**src/rtl/motor_pkg.sv**
```systemverilog
// Shared types and helpers for the multi-channel H-bridge PWM driver.
package motor_pkg;

   typedef enum logic [2:0] {
      IDLE  = 3'd0,
      RUN   = 3'd1,
      DEAD  = 3'd2,
      COOL  = 3'd3,
      FAULT = 3'd4
   } ch_state_e;

   localparam logic FWD = 1'b0;
   localparam logic REV = 1'b1;

   // Width able to hold max(a, b) - 1; never narrower than one bit.
   function automatic int clog2_max(input int a, input int b);
      int m;
      m = (a > b) ? a : b;
      if (m < 2) begin
         return 1;
      end else begin
         return $clog2(m);
      end
   endfunction

endpackage

```
**src/rtl/motor_channel_fsm.sv**
```systemverilog
// One H-bridge channel: duty latch, PWM compare, run/dead/cooldown/fault FSM
// and the registered leg pair.
module motor_channel_fsm
   import motor_pkg::*;
#(
   parameter int PWM_BITS        = 8,
   parameter int DEAD_CYCLES     = 1000,
   parameter int COOLDOWN_CYCLES = 100000,
   parameter int MAX_RETRY       = 3
) (
   input  logic                clk,
   input  logic                rst_n,
   input  logic [PWM_BITS-1:0] pwm_cnt_i,
   input  logic                period_start_i,
   input  logic [PWM_BITS-1:0] duty_i,
   input  logic                dir_i,
   input  logic                enable_i,
   input  logic                oc_i,
   input  logic                fault_clr_i,
   output logic [1:0]          in_o,
   output logic                fault_o,
   output logic                busy_o
);

   localparam int TMR_W = clog2_max(DEAD_CYCLES, COOLDOWN_CYCLES);
   localparam int RTY_W = (MAX_RETRY < 1) ? 1 : $clog2(MAX_RETRY + 1);
   localparam logic [TMR_W-1:0] DEAD_LOAD = TMR_W'(DEAD_CYCLES - 1);
   localparam logic [TMR_W-1:0] COOL_LOAD = TMR_W'(COOLDOWN_CYCLES - 1);
   localparam logic [RTY_W-1:0] RTY_MAX   = RTY_W'(MAX_RETRY);

   ch_state_e           state_q, state_d;
   logic [TMR_W-1:0]    timer_q, timer_d;
   logic [RTY_W-1:0]    retry_q, retry_d;
   logic                dir_lat_q, dir_lat_d;
   logic [PWM_BITS-1:0] duty_lat_q, duty_lat_d;
   logic [1:0]          in_q, in_d;
   logic                fault_q, fault_d;
   logic                busy_q, busy_d;
   logic                pwm_on;

   always_comb begin
      state_d   = state_q;
      timer_d   = timer_q;
      retry_d   = retry_q;
      dir_lat_d = dir_lat_q;
      pwm_on    = (pwm_cnt_i < duty_lat_q);

      // Duty only changes on the period boundary so a period never glitches.
      if (period_start_i) begin
         duty_lat_d = duty_i;
      end else begin
         duty_lat_d = duty_lat_q;
      end

      case (state_q)
         IDLE: begin
            if (enable_i) begin
               state_d   = RUN;
               dir_lat_d = dir_i;
            end else begin
               state_d = IDLE;
            end
         end
         RUN: begin
            if (oc_i) begin
               if (retry_q < RTY_MAX) begin
                  retry_d = retry_q + 1'b1;
                  timer_d = COOL_LOAD;
                  state_d = COOL;
               end else begin
                  state_d = FAULT;
               end
            end else if (!enable_i) begin
               state_d = IDLE;
               retry_d = '0;
            end else if (dir_i != dir_lat_q) begin
               timer_d = DEAD_LOAD;
               state_d = DEAD;
            end else begin
               state_d = RUN;
            end
         end
         DEAD, COOL: begin
            if (timer_q == '0) begin
               if (enable_i) begin
                  state_d   = RUN;
                  dir_lat_d = dir_i;
               end else begin
                  state_d = IDLE;
               end
            end else begin
               timer_d = timer_q - 1'b1;
            end
         end
         FAULT: begin
            if (fault_clr_i) begin
               state_d = IDLE;
               retry_d = '0;
            end else begin
               state_d = FAULT;
            end
         end
         default: begin
            state_d = IDLE;
         end
      endcase

      in_d = 2'b00;
      if (state_q == RUN) begin
         if (dir_lat_q) begin
            in_d[REV] = pwm_on;
         end else begin
            in_d[FWD] = pwm_on;
         end
      end else begin
         in_d = 2'b00;
      end
      busy_d  = (state_q == DEAD) || (state_q == COOL);
      fault_d = (state_q == FAULT);
   end

   always_ff @(posedge clk or negedge rst_n) begin
      if (!rst_n) begin
         state_q    <= IDLE;
         timer_q    <= '0;
         retry_q    <= '0;
         dir_lat_q  <= 1'b0;
         duty_lat_q <= '0;
         in_q       <= 2'b00;
         fault_q    <= 1'b0;
         busy_q     <= 1'b0;
      end else begin
         state_q    <= state_d;
         timer_q    <= timer_d;
         retry_q    <= retry_d;
         dir_lat_q  <= dir_lat_d;
         duty_lat_q <= duty_lat_d;
         in_q       <= in_d;
         fault_q    <= fault_d;
         busy_q     <= busy_d;
      end
   end

   assign in_o    = in_q;
   assign fault_o = fault_q;
   assign busy_o  = busy_q;

endmodule

```
**src/rtl/multi_motor_pwm_driver.sv**
```systemverilog
// N-channel H-bridge PWM driver: shared prescaler and PWM counter feeding
// one independent channel FSM per motor.
module multi_motor_pwm_driver
   import motor_pkg::*;
#(
   parameter int NUM_CH          = 2,
   parameter int PWM_BITS        = 8,
   parameter int PRESCALE        = 4,
   parameter int DEAD_CYCLES     = 1000,
   parameter int COOLDOWN_CYCLES = 100000,
   parameter int MAX_RETRY       = 3
) (
   input  logic                       clk,
   input  logic                       reset,
   input  logic [NUM_CH*PWM_BITS-1:0] duty_in,
   input  logic [NUM_CH-1:0]          dir_in,
   input  logic [NUM_CH-1:0]          enable,
   input  logic [NUM_CH-1:0]          oc_in,
   input  logic [NUM_CH-1:0]          fault_clr,
   output logic [2*NUM_CH-1:0]        IN,
   output logic [NUM_CH-1:0]          fault,
   output logic [NUM_CH-1:0]          busy
);

   localparam int PSC_W = (PRESCALE > 1) ? $clog2(PRESCALE) : 1;
   localparam logic [PSC_W-1:0] PSC_LAST = PSC_W'(PRESCALE - 1);

   logic [PSC_W-1:0]    presc_q, presc_d;
   logic [PWM_BITS-1:0] pwm_cnt_q, pwm_cnt_d;
   logic                tick;
   logic                period_start;

   assign tick         = (presc_q == PSC_LAST);
   assign period_start = tick && (pwm_cnt_q == {PWM_BITS{1'b1}});

   always_comb begin
      if (tick) begin
         presc_d   = '0;
         pwm_cnt_d = pwm_cnt_q + 1'b1;
      end else begin
         presc_d   = presc_q + 1'b1;
         pwm_cnt_d = pwm_cnt_q;
      end
   end

   always_ff @(posedge clk or negedge reset) begin
      if (!reset) begin
         presc_q   <= '0;
         pwm_cnt_q <= '0;
      end else begin
         presc_q   <= presc_d;
         pwm_cnt_q <= pwm_cnt_d;
      end
   end

   for (genvar k = 0; k < NUM_CH; k++) begin : g_ch
      motor_channel_fsm #(
         .PWM_BITS       (PWM_BITS),
         .DEAD_CYCLES    (DEAD_CYCLES),
         .COOLDOWN_CYCLES(COOLDOWN_CYCLES),
         .MAX_RETRY      (MAX_RETRY)
      ) u_ch (
         .clk           (clk),
         .rst_n         (reset),
         .pwm_cnt_i     (pwm_cnt_q),
         .period_start_i(period_start),
         .duty_i        (duty_in[k*PWM_BITS +: PWM_BITS]),
         .dir_i         (dir_in[k]),
         .enable_i      (enable[k]),
         .oc_i          (oc_in[k]),
         .fault_clr_i   (fault_clr[k]),
         .in_o          (IN[2*k +: 2]),
         .fault_o       (fault[k]),
         .busy_o        (busy[k])
      );
   end

endmodule
```
**config.mk**
```make
export PLATFORM = ihp-sg13g2
export DESIGN_NAME = multi_motor_pwm_driver
export DESIGN_NICKNAME = d
export VERILOG_FILES = /design/src/rtl/motor_pkg.sv /design/src/rtl/motor_channel_fsm.sv /design/src/rtl/multi_motor_pwm_driver.sv
export SDC_FILE = /design/constraint.sdc
export NUM_CORES = 1
export LEC_CHECK = 0
export BUFFER_PORTS_ARGS = -buffer_cell sg13g2_buf_2
export CORE_MARGIN = 22
export CORE_UTILIZATION = 30
export DETAILED_ROUTE_END_ITERATION = 8
export GPL_TIMING_DRIVEN = 0
export HOLD_SLACK_MARGIN = 0.03
export MAX_ROUTING_LAYER = Metal4
export PLACE_DENSITY = 0.51
export SLEW_MARGIN = 10
export SYNTH_ARGS = -nofsm -noshare
export SYNTH_HDL_FRONTEND = slang
export SYNTH_HIERARCHICAL = 1
export SYNTH_SLANG_ARGS = --single-unit
```
**constraint.sdc**
```tcl
create_clock -name clk -period 2 [get_ports clk]
set_input_delay 0.3 -clock clk [delete_from_list [all_inputs] [get_ports clk]]
set_output_delay 0.3 -clock clk [all_outputs]
set_load 0.005 [all_outputs]
```
; Word level (Yosys, flattened, before mapping)
; Index checks and enable logic that the tools add are counted.
[word_totals]
in_bits = 26
out_inout_bits = 8
wordCells = 126
register_bits = 80
[classes]
n_eq_ne = 26
reduce_logical = 21
magnitude_cmp = 4
addsub = 6
n_mux = 51
[op_table]
columns = op, n
row1 = $mux 17, 10
row2 = $pmux 17 s2, 2
row3 = $logic_not 17->1, 2
row4 = $sub 17x1->17 const B, 2
row5 = $mux 3, 10
row6 = $mux 2, 13
row7 = $pmux 3 s4, 2
row8 = $lt 8x8->1, 2
row9 = $eq 3x2->1 const B, 4
row10 = $ne 3x2->1 const B, 4
row11 = $ne 3x3->1 const B, 4
row12 = $reduce_bool 2->1, 6
row13 = $mux 1, 10
row14 = $reduce_and 5->1, 2
row15 = $add 8x1->8 const B, 1
row16 = $eq 8x8->1 const B, 1
row17 = $ne 2x2->1 const B, 4
row18 = $pmux 2 s2, 2
row19 = $reduce_and 4->1, 2
row20 = $add 2x1->2 const B, 3
row21 = $eq 3x1->1 const B, 2
row22 = $eq 3x3->1 const B, 2
row23 = $logic_not 3->1, 2
row24 = $lt 2x2->1 const B, 2
row25 = 8 further kinds, 14

; Logic depth before layout (Yosys ltp)
; Gate-level depths: netlist of run 1.
[depth]
word_depth = 5
ltp_mapped = 8
ltp_nobuf = 7

; By module
; The synthesis of run 1 kept the hierarchy.
[modules_own_cells]
columns = mod, seq_area_each_um2, cells_per_inst, area_per_inst_um2, instances
row1 = motor_channel_fsm at g_ch[0].u_ch, 1714.6, 204, 3360.0, 1
row2 = motor_channel_fsm at g_ch[1].u_ch, 1714.6, 207, 3356.5, 1
row3 = multi_motor_pwm_driver, 489.9, 32, 758.4, 1

; Worst setup path after synthesis of run 1
; OpenSTA, ideal clock, no wires.
[synth_timing]
path_type = register to register
start = reg g_ch[1].u_ch.timer_q[1]
end = reg g_ch[1].u_ch.timer_q[10]
n_path_buf = 1
arrival_ps = 1311
setup_slack_ps = 555
synth_period_minus_slack_ps = 1445
setup_ps = 134
stages_incl_launch_ff = 8
required_time_ps = 1866
cell_sequence = dfrbpq_1 > or4_2 > nor4_2 > nand4_1 > a21oi_2 > buf_8 > nand2b_1 > a221oi_1
[synth_via]
elab_chain_cells = 3
word_cells_on_any_way = 6
classes_between = add/sub (1) / eq/ne (1) / mux (2) / reduce/logical (2)
[synth_rtl]
columns = item, line
row1 = from (decl), motor_channel_fsm.sv:32  ; logic [TMR_W-1:0] timer_q, timer_d;
row2 = from (signal assigned), motor_channel_fsm.sv:134  ; timer_q <= timer_d;
row3 = $sub 17x1->17 / $logic_not 17->1 (equally long branches), "motor_channel_fsm.sv:92, motor_channel_fsm.sv:84"
row4 = $mux 17 / $ne 2x2->1 (equally long branches), --
row5 = $pmux 17 s2 / $reduce_and 5->1 (equally long branches), --
; Parallel ways exist; a longest one is shown, timed or not. The select of a mux whose other input is x is not followed.
; A chain may end at the register's enable or synchronous reset.

; Final worst setup path of run 1
[layout_timing]
start = reg g_ch[1].u_ch.timer_q[0]
end = reg g_ch[1].u_ch.timer_q[10]
; The elaborated chain is that of the path after synthesis.

==> results_dict.tcl, run 1 <==
set metrics [dict create \
    violations "max-fanout violations" \
    vdd_drop_max_v 0.00967 \
    numClockSinks 80 \
    worstSetupStartpointType "register" \
    dr.pass1.iters 4 \
    io_buffers 33 \
    critPathKind "reg -> reg" \
    grt_pass1_vias 3430 \
    ys.flop_type "dfrbpq_1" \
    drc_errors 0 \
    antennaDiodeCount 0 \
    report.final.slew_viol_count 0 \
    overflow 0 \
    rsz0062_at_grt "no" \
    vias 3293 \
    cts_buffers 17 \
    total_power_mw 5.58 \
    avgSynthCellArea_um2 16.9 \
    path_max_fanout 8 \
    multi_input_area_mm2 0.00325 \
    timing.max_cap.violations 0 \
    cts_buffer_depth 2 \
    drtAntennaViolNets 0 \
    cts_tree "built" \
    ys_warn_count 5 \
    ys_ff_latch 80 \
    dp_hpwl_mm 9.91 \
    synth_top_area_frac 0.524 \
    cts_resized 0 \
    skew_ns 0.00572 \
    htree_levels 4 \
    rows 41 \
    drv_fanout 1 \
    grt_max_degree 17 \
    period_share 0.838 \
    grt.total_usage 0.0622 \
    status "finished with violations" \
    worstMarginPinSlew_ns 0.301 \
    synthToLayoutAreaGrowth_pct 16.7 \
    worst-r2r-setup-slack_ns 0.32 \
    nFillCells 1545 \
    seq_area_frac_synth 0.524 \
    crit_path_end_kind "register" \
    cp.required_ns 2.16 \
    synth_common_cells "dfrbpq_1 (80), o21ai_1 (38), nand2_1 (36), nor2_1 (36), inv_1 (34)" \
    yosys-top-cells-area "dfrbpq_1 (52%), o21ai_1 (4.6%), nand2_1 (3.5%)" \
    grt_pass1_wl_mm 21.1 \
    synth_fp_nets 469 \
    core_mm2 0.0244 \
    arrival_ns 1.84 \
    setup_tns_ns 0 \
    die_area_mm2 0.0407 \
    power_density_mw_per_mm2 639 \
    syn_inst 443 \
    antenna_found_initial 0 \
    nNetsFinal 548 \
    wire_per_inst_um 25.4 \
    clock_latency_ns 0.30 \
    leakagePower_nw 1030 \
    finalHoldViolations 0 \
    pin_count 34 \
    setup_viol 0 \
    die_h_um 202 \
    synth_most_common_cell "dfrbpq_1" \
    n_tap_cell 0 \
    synth_area_leader_cell "dfrbpq_1" \
    setup_ws_ns 0.323 \
    drtIter0Drc 141 \
    synth_cell_types 36 \
    dp_slack_ns 0.131 \
    max_slew_margin 0.880 \
    seq_area_mm2 0.00392 \
    start_util 0.306 \
    die_w_um 202 \
    path_clk_slew_ns 0.03 \
    drt_wl_total_mm 13.2 \
    syn_area_mm2 0.00748 \
    fmax_mhz 596 \
    gp_routability_congestion 0.603 \
    drive_gt1_frac 0.129 \
    cts-root-buf "buf_8" \
    min_period_ns 1.68 \
    vias_per_cell 6.33 \
    hold_class "in -> reg" \
]
-- critical path, cell delays in order (launching register included) --
cell and delay, ns:
dfrbpq_1 0.22, or4_2 0.30, nor4_2 0.18, nand4_1 0.17, buf_4 0.13, a21oi_2 0.10, buf_8 0.10, buf_1 0.17
nand2b_1 0.12, a221oi_1 0.06
-- final timing paths --
path | cells past startpoint | startpoint | end
worst max register to register | 9 | g_ch[1].u_ch/timer_q[0] | g_ch[1].u_ch/timer_q[10]
worst min register to register | 1 | presc_q[1] | presc_q[1]
worst max-delay path | 9 | g_ch[1].u_ch/timer_q[0] | g_ch[1].u_ch/timer_q[10]
max in group asynchronous | 5 | reset | g_ch[1].u_ch/fault_o
min in group asynchronous | 3 | reset | g_ch[1].u_ch/timer_q[8]
worst min-delay path | 3 | duty_in[1] | g_ch[0].u_ch/duty_lat_q[1]
-- final cells by class --
| type | count | share of cell area |
|---|---|---|
| flip-flops and latches | 80 | 0.449 |
| multi-input cells | 318 | 0.373 |
| clock buffers | 17 | 0.0859 |
| repair buffers | 60 | 0.0576 |
| inverters | 35 | 0.0225 |
| plain buffers | 10 | 0.0123 |
-- what timing repair did --
item	CTS	global route
setup buffers	0	4
endpoints found under the setup margin	0	3
hold buffers	0	0
-- through the flow --
stage,cell area (µm²),cells,hold WS (ns),util
finish,8730,520,0.169,0.358
global route,8730,520,0.162,0.358
CTS,8690,516,0.148,0.356
detailed placement,7940,499,0.284,0.325
global placement,7770,476,0.281,0.319
floorplan,7480,443,0.268,-
-- state kept, by name (all words and copies together), names as in the netlist --
register / flops
g_ch.u_ch/timer_q: 34
g_ch.u_ch/duty_lat_q: 16
pwm_cnt_q: 8
g_ch.u_ch/state_q: 6
g_ch.u_ch/in_o: 4
g_ch.u_ch/retry_q: 4
g_ch.u_ch/busy_o: 2
g_ch.u_ch/dir_lat_q: 2
g_ch.u_ch/fault_o: 2
presc_q: 2
-- placed cells by master (no fill, tap or decap), drive strengths merged, types with 11 or more instances in the layout --
cell type  count
buf           87
dfrbpq        80
o21ai         38
nor2          38
nand2         37
inv           35
a21oi         28
nor3          21
nand2b        20
mux2          16
nand3         14
nor2b         14
a221oi        11
a22oi         11
-- layer usage --
layer   share of wire  track usage  wire length, µm
Metal2           0.54        0.110             7060
Metal3           0.45       0.0734             5880
Metal4          0.019            0              248
Metal5              0            -                0
-- power breakdown --
group          internal, mW  switching [mW]  total, mW
clock                  1.20           0.516       1.71
sequential             2.64           0.229       2.87
combinational         0.450           0.545      0.995
-- cell families after synthesis --
| group | share of synthesized area |
|---|---|
| compound gates | 0.132 |
| xor+xnor | 0.0350 |
| buf+inv | 0.0405 |
| flops | 0.524 |
| mux | 0.0393 |
| simple gates | 0.228 |
Note: power is estimated with default switching activity, not from simulation.
==> run 2, diff against run 1 <==
--- a/config.mk
+++ b/config.mk
@@ -5,6 +5,7 @@
 export SDC_FILE = /design/constraint.sdc
 export NUM_CORES = 1
 export LEC_CHECK = 0
+export ABC_AREA = 1
 export BUFFER_PORTS_ARGS = -buffer_cell sg13g2_buf_2
 export CORE_MARGIN = 22
 export CORE_UTILIZATION = 30
==> constraint.sdc (replaced) <==
create_clock -name clk -period 1.65 [get_ports clk]
set_input_delay 0.2475 -clock clk [delete_from_list [all_inputs] [get_ports clk]]
set_output_delay 0.2475 -clock clk [all_outputs]
set_load 0.005 [all_outputs]
==> run 2 against run 1 <==
  * The run ends with max-fanout violations, negative setup slack unresolved
  * Power grew 41%
  * Cell count rose by 26%
  * Via count up 12%
  * Clock power grew 29%
  * Maximum frequency down 4.1%
  * Combinational power is 120% higher
  * Worst setup slack worse by 0.42 ns
  * Synthesized cell count grew 12%
  * Global-route usage rose by 0.83 points
  * Largest cell class unchanged
  * Largest power group unchanged
  * Highest routed layer unchanged
==> results_dict.tcl, run 2 <==
set metrics [dict create \
    status "finished with violations" \
    violations "max-fanout violations, negative setup slack" \
    r2r_start "g_ch[0].u_ch/timer_q[4]" \
    start_util 0.305 \
    report.final.slew_viol_count 0 \
    final_cell_mix "buf_1 (94), nand2_1 (86), inv_1 (80), o21ai_1 (80), dfrbpq_1 (75)" \
    syn_area_mm2 0.00739 \
    crit_family "simple AND/OR/NAND/NOR gates" \
    antenna_found_initial 0 \
    die_h_um 201 \
    gp_routability_congestion 0.611 \
    cp_cell_sequence "inv_1, nand4_1, nor3_2, nand4_1, nor3_2, nand3_1, nor2_2, a21oi_2, nor2b_2, buf_8, buf_4, nand2_2, o21ai_1" \
    skew_ns 0.00350 \
    n_tap_cell 0 \
    wire_per_inst_um 22.2 \
    setup_tns_ns -1.38 \
    grt_pass1_vias 3804 \
    leakagePower_nw 976 \
    yosys-top-cells-area "dfrbpq_1 (53%), nand2_1 (10%), o21ai_1 (9.8%)" \
    drt-metal2-wl_mm 8.15 \
    drtAntennaViolNets 0 \
    dp_hpwl_mm 9.87 \
    final_util 0.398 \
    drive_gt1_frac 0.186 \
    final_common_cell "buf_1" \
    finalHoldViolations 0 \
    synth_area_leader_cell "dfrbpq_1" \
    setup_viol 31 \
    crit_buf_inv 3 \
    wl_metal3_mm 6.24 \
    crit_path_end_kind "register" \
    synth_top_area_frac 0.530 \
    core_mm2 0.0243 \
    grt_use_metal2 0.130 \
    vdd_drop_max_v 0.0167 \
    fmax_mhz 572 \
    grt_max_degree 17 \
    critPathKind "reg -> reg" \
    cts.hold.buffers_added 0 \
    min_period_ns 1.75 \
    max_slew_margin 0.898 \
    power_density_mw_per_mm2 814 \
    worstSetupStartpointType "register" \
    arrival_ns 1.90 \
    htree_levels 4 \
    grt_busiest_layer "Metal2" \
    rsz0062_at_grt "yes" \
    drv_fanout 1 \
    grt.total_usage 0.0705 \
    overflow 0 \
    path_max_fanout 7 \
    avgSynthCellArea_um2 14.9 \
    drt_wl_total_mm 14.6 \
    grt_use_metal3 0.0786 \
    ys.flop_type "dfrbpq_1" \
    pin_count 34 \
    metal4WireLength_um 161 \
    ys_ff_latch 80 \
    hold_start "fault_clr[0]" \
    path_clk_slew_ns 0.03 \
    cts_tree "built" \
    cp.required_ns 1.81 \
    drtIter0Drc 176 \
    grtUsagemetal4 0 \
    syn_inst 497 \
    synth_most_common_cell "nand2_1" \
    cts_buffer_depth 2 \
    cts-root-buf "buf_8" \
    cpMaxStageDelayCell "dfrbpq_1" \
    worstMarginPinSlew_ns 0.256 \
    synth_common_cells "nand2_1 (105), inv_1 (83), dfrbpq_1 (80), o21ai_1 (80), nor2_1 (24)" \
    largest_register_ffs 34 \
    critPathLaunch "g_ch[0].u_ch/timer_q[4]" \
    grt_pass1_wl_mm 23.3 \
    setup_ws_ns -0.0986 \
    period_share 1.06 \
    drc_errors 0 \
    rows 41 \
    critPathMaxStageDelay_ns 0.20 \
    antennaDiodeCount 0 \
    die_w_um 201 \
    synth_cell_types 26 \
    synthToLayoutAreaGrowth_pct 30.7 \
    largestRegisters "g_ch.u_ch/timer_q: 34 flops, g_ch.u_ch/duty_lat_q: 16 flops, pwm_cnt_q: 8 flops" \
    dr.pass1.iters 4 \
    cts_buffers 17 \
    io_buffers 33 \
    clock_latency_ns 0.29 \
    synth_fp_nets 523 \
    top_register "g_ch.u_ch/timer_q" \
    die_area_mm2 0.0404 \
    ys_warn_count 5 \
    seq_area_frac_synth 0.530 \
    hold_class "in -> reg" \
    vias 3682 \
    numClockSinks 80 \
    nNetsFinal 670 \
    timing.max_cap.violations 0 \
    vias_per_cell 5.60 \
]
[run 2: cell families after synthesis]
family / Yosys count / share of synthesized area
AO/OA/AOI/OAI: 120 / 0.153
XOR/XNOR: 12 / 0.0236
buffers and inverters: 93 / 0.0783
flip-flops: 80 / 0.530
AND/OR/NAND/NOR: 192 / 0.215
[run 2: where the power goes]
| part | total [mW] | internal (mW) | switching, mW |
|---|---|---|---|
| registers | 3.44 | 3.24 | 0.201 |
| clock network | 2.21 | 1.55 | 0.659 |
| logic | 2.20 | 1.11 | 1.10 |
[run 2: cell type report]
cell class	count	area, µm²
fillers	1516	14600
flip-flops and latches	80	3930
multi-input cells	324	2970
repair buffers	129	1290
clock buffers	32	858
inverters	84	468
plain buffers	8	145
[run 2: worst paths after layout]
check / slack, ns / cells past startpoint / to
hold / removal: 0.11 / 2 / g_ch[0].u_ch/state_q[2]
setup / recovery: -0.1 / 13 / g_ch[0].u_ch/timer_q[4]
min in group asynchronous: 0.31 / 2 / g_ch[1].u_ch/timer_q[5]
hold reg to reg: 0.28 / 1 / presc_q[1]
setup reg to reg: -0.1 / 13 / g_ch[0].u_ch/timer_q[4]
max in group asynchronous: 0.72 / 4 / g_ch[1].u_ch/timer_q[9]
[run 2: worst reg2reg max path, stage delays in order (launching register included)]
cell      delay (ns)
dfrbpq_1        0.20
inv_1           0.05
nand4_1         0.18
nor3_2          0.12
nand4_1         0.19
nor3_2          0.13
nand3_1         0.13
nor2_2          0.12
a21oi_2         0.09
nor2b_2         0.09
buf_8           0.10
buf_4           0.11
nand2_2         0.06
o21ai_1         0.05
[run 2: metrics by stage]
stage	instance area [µm²]	hold slack, ns	cells	setup slack [ns]	power [mW]
after global placement	7720	0.268	530	-0.488	4.80
after global routing	9660	0.0950	657	-0.228	8.23
final	9660	0.112	657	-0.0986	7.86
after floorplan	7420	0.258	497	-0.137	4.47
after detailed placement	7910	0.277	557	-0.957	4.91
after CTS	9620	0.0939	661	-0.148	7.79
[run 2: timing repair]
action	4_1_cts	5_1_grt
gates resized for setup	50	22
pin swaps	20	23
setup buffers	81	13
endpoints found under the setup margin	40	53
hold endpoints to repair	0	0
[run 2: metal layers]
metal	part of all wire	vias up
Metal1	-	1985
Metal3	0.43	52
Metal5	0	-
Metal2	0.56	1645
Metal4	0.011	0
==> run 3, diff against run 2 <==
--- a/config.mk
+++ b/config.mk
@@ -5,8 +5,8 @@
 export SDC_FILE = /design/constraint.sdc
 export NUM_CORES = 1
 export LEC_CHECK = 0
-export ABC_AREA = 1
 export BUFFER_PORTS_ARGS = -buffer_cell sg13g2_buf_2
+export CAP_MARGIN = 15
 export CORE_MARGIN = 22
 export CORE_UTILIZATION = 30
 export DETAILED_ROUTE_END_ITERATION = 8
==> run 3 against run 2 <==
  * The run ends with max-fanout violations unresolved
  * Worst hold slack gained 0.0042 ns
  * Via count is 11% lower
  * Combinational power down 45%
  * Worst setup slack improved by 0.21 ns
  * Die area grew 0.90%
  * Wire length fell by 9.1%
==> results_dict.tcl, run 3 (synthesis results as in run 1) <==
set metrics [dict create \
    violations "max-fanout violations" \
    cp.required_ns 1.81 \
    rows 41 \
    final_area_mm2 0.00871 \
    core_mm2 0.0244 \
    drtAntennaViolNets 0 \
    crit_path_end_kind "register" \
    placedCellCount 499 \
    report.final.slew_viol_count 0 \
    drt_wl_total_mm 13.2 \
    worstSetupStartpointType "register" \
    max_slew_margin 0.882 \
    seqPwrFrac 0.514 \
    grt_pass1_wl_mm 21.1 \
    place_area_mm2 0.00794 \
    total_power_mw 6.77 \
    dp_hpwl_mm 9.91 \
    final_common_cell "dfrbpq_1" \
    clockPowerShare 0.307 \
    switching_share 0.232 \
    cts_buffer_depth 2 \
    leakagePower_nw 1030 \
    cts_tree "built" \
    min_period_ns 1.54 \
    finalHoldViolations 0 \
    cts_buffers 17 \
    synthToLayoutAreaGrowth_pct 16.6 \
    period_share 0.933 \
    start_util 0.306 \
    hold_path_end "g_ch[0].u_ch/duty_lat_q[1]" \
    arrival_ns 1.70 \
    gp_routability_congestion 0.603 \
    fmax_mhz 649 \
    worstMarginPinSlew_ns 0.296 \
    drv_fanout 1 \
    largestRegisters "g_ch.u_ch/timer_q: 34 flops, g_ch.u_ch/duty_lat_q: 16 flops, pwm_cnt_q: 8 flops" \
    timing.max_cap.violations 0 \
    switching_power_mw 1.57 \
    pin_count 34 \
    path_max_fanout 8 \
    nNetsFinal 547 \
    n_tap_cell 0 \
    vias_per_cell 6.33 \
    die_area_mm2 0.0407 \
    cts.hold.buffers_added 0 \
    grt_max_degree 17 \
    reg2reg_depth 9 \
    final_cell_mix "dfrbpq_1 (80), o21ai_1 (38), nand2_1 (36), nor2_1 (36), buf_2 (35)" \
    setup_viol 0 \
    antennaDiodeCount 0 \
    grt_pass1_vias 3432 \
    combPwrFrac 0.179 \
    drtIter0Drc 147 \
    hold_class "in -> reg" \
    antenna_found_initial 0 \
    metal4WireLength_um 282 \
    skew_ns 0.00588 \
    drc_errors 0 \
    cts-root-buf "buf_8" \
    die_w_um 202 \
    drt-metal2-wl_mm 7.07 \
    io_buffers 33 \
    path_clk_slew_ns 0.03 \
    status "finished with violations" \
    die_h_um 202 \
    top_register "g_ch.u_ch/timer_q" \
    dr.pass1.iters 4 \
    worst_r2r_endpoint "g_ch[1].u_ch/timer_q[10]" \
    layoutNonFillerInstCount 519 \
    overflow 0 \
    vias 3283 \
    hold_start "duty_in[1]" \
    vdd_drop_max_v 0.0117 \
    wire_per_inst_um 25.5 \
    clock_latency_ns 0.30 \
    p_int_mw 5.20 \
    power_density_mw_per_mm2 777 \
    critPathKind "reg -> reg" \
    hold_depth 3 \
    dp_slack_ns -0.219 \
    largest_register_ffs 34 \
    numClockSinks 80 \
    drive_gt1_frac 0.129 \
    worst-r2r-setup-slack_ns 0.11 \
    r2r_start "g_ch[1].u_ch/timer_q[1]" \
    wl_metal3_mm 5.87 \
    grt.total_usage 0.0623 \
    htree_levels 4 \
    setup_ws_ns 0.110 \
]
-- run 3: cell type report --
| class | count | area (µm²) |
|---|---|---|
| Clock buffer | 17 | 749 |
| Sequential cell | 80 | 3920 |
| Inverter | 35 | 196 |
| Buffer | 10 | 107 |
| Multi-Input combinational cell | 318 | 3250 |
| Timing Repair Buffer | 59 | 490 |
| Fill cell | 1548 | 15700 |
-- run 3: per-layer routing --
layer | up-vias | track usage | part of all wire
Metal2 | 1486 | 0.110 | 0.53
Metal3 | 41 | 0.0737 | 0.44
Metal4 | 0 | 0 | 0.021
Metal1 | 1756 | - | -
Metal5 | - | - | 0
-- run 3: worst max-delay path by stage --
stage | from | to | slack (ns) | cells past startpoint
2_1_floorplan | g_ch[1].u_ch/timer_q[1] | g_ch[1].u_ch/timer_q[10] | 0.21 | 7
3_3_place_gp | g_ch[1].u_ch/timer_q[0] | g_ch[1].u_ch/dir_lat_q | -0.06 | 6
3_5_place_dp | g_ch[1].u_ch/timer_q[0] | g_ch[1].u_ch/timer_q[10] | -0.22 | 8
4_1_cts | g_ch[1].u_ch/timer_q[0] | g_ch[1].u_ch/dir_lat_q | 0.04 | 7
5_1_grt | g_ch[1].u_ch/timer_q[1] | g_ch[1].u_ch/timer_q[10] | -0.0004 | 9
6_report | g_ch[1].u_ch/timer_q[1] | g_ch[1].u_ch/timer_q[10] | 0.11 | 9
-- run 3: what timing repair did --
item                                    in CTS  in global routing
endpoints found under the hold margin        0                  0
endpoints found under the setup margin      10                  4
cloned                                       0                  0
resized for setup                            1                  0
pin swaps                                    1                  3
setup buffers                                1                  2
-- run 3: worst max-delay path, cell delays in order, from the launching register on --
cell and delay (ns):
dfrbpq_1 0.21, or4_2 0.30, nor4_2 0.17, nand4_1 0.14, buf_1 0.11, a21oi_2 0.10
buf_8 0.10, buf_2 0.12, nand2b_1 0.10, a221oi_1 0.06
-- run 3: power by group through the flow --
| stage | Combinational (mW) | Clock (mW) | Sequential, mW |
|---|---|---|---|
| floorplan | 0.881 | 0 | 3.44 |
| global placement | 1.14 | 0 | 3.50 |
| detailed placement | 1.21 | 0 | 3.50 |
| CTS | 1.21 | 2.12 | 3.48 |
| global route | 1.36 | 2.19 | 3.52 |
| finish | 1.21 | 2.08 | 3.48 |
-- run 3: per-stage QoR --
step	TNS (ns)	hold WS (ns)	util
after floorplan	0	0.268	-
final	0	0.117	0.357
after global placement	-0.110	0.281	0.319
after detailed placement	-1.39	0.284	0.325
after CTS	0	0.0951	0.357
after global routing	-0.000397	0.109	0.357
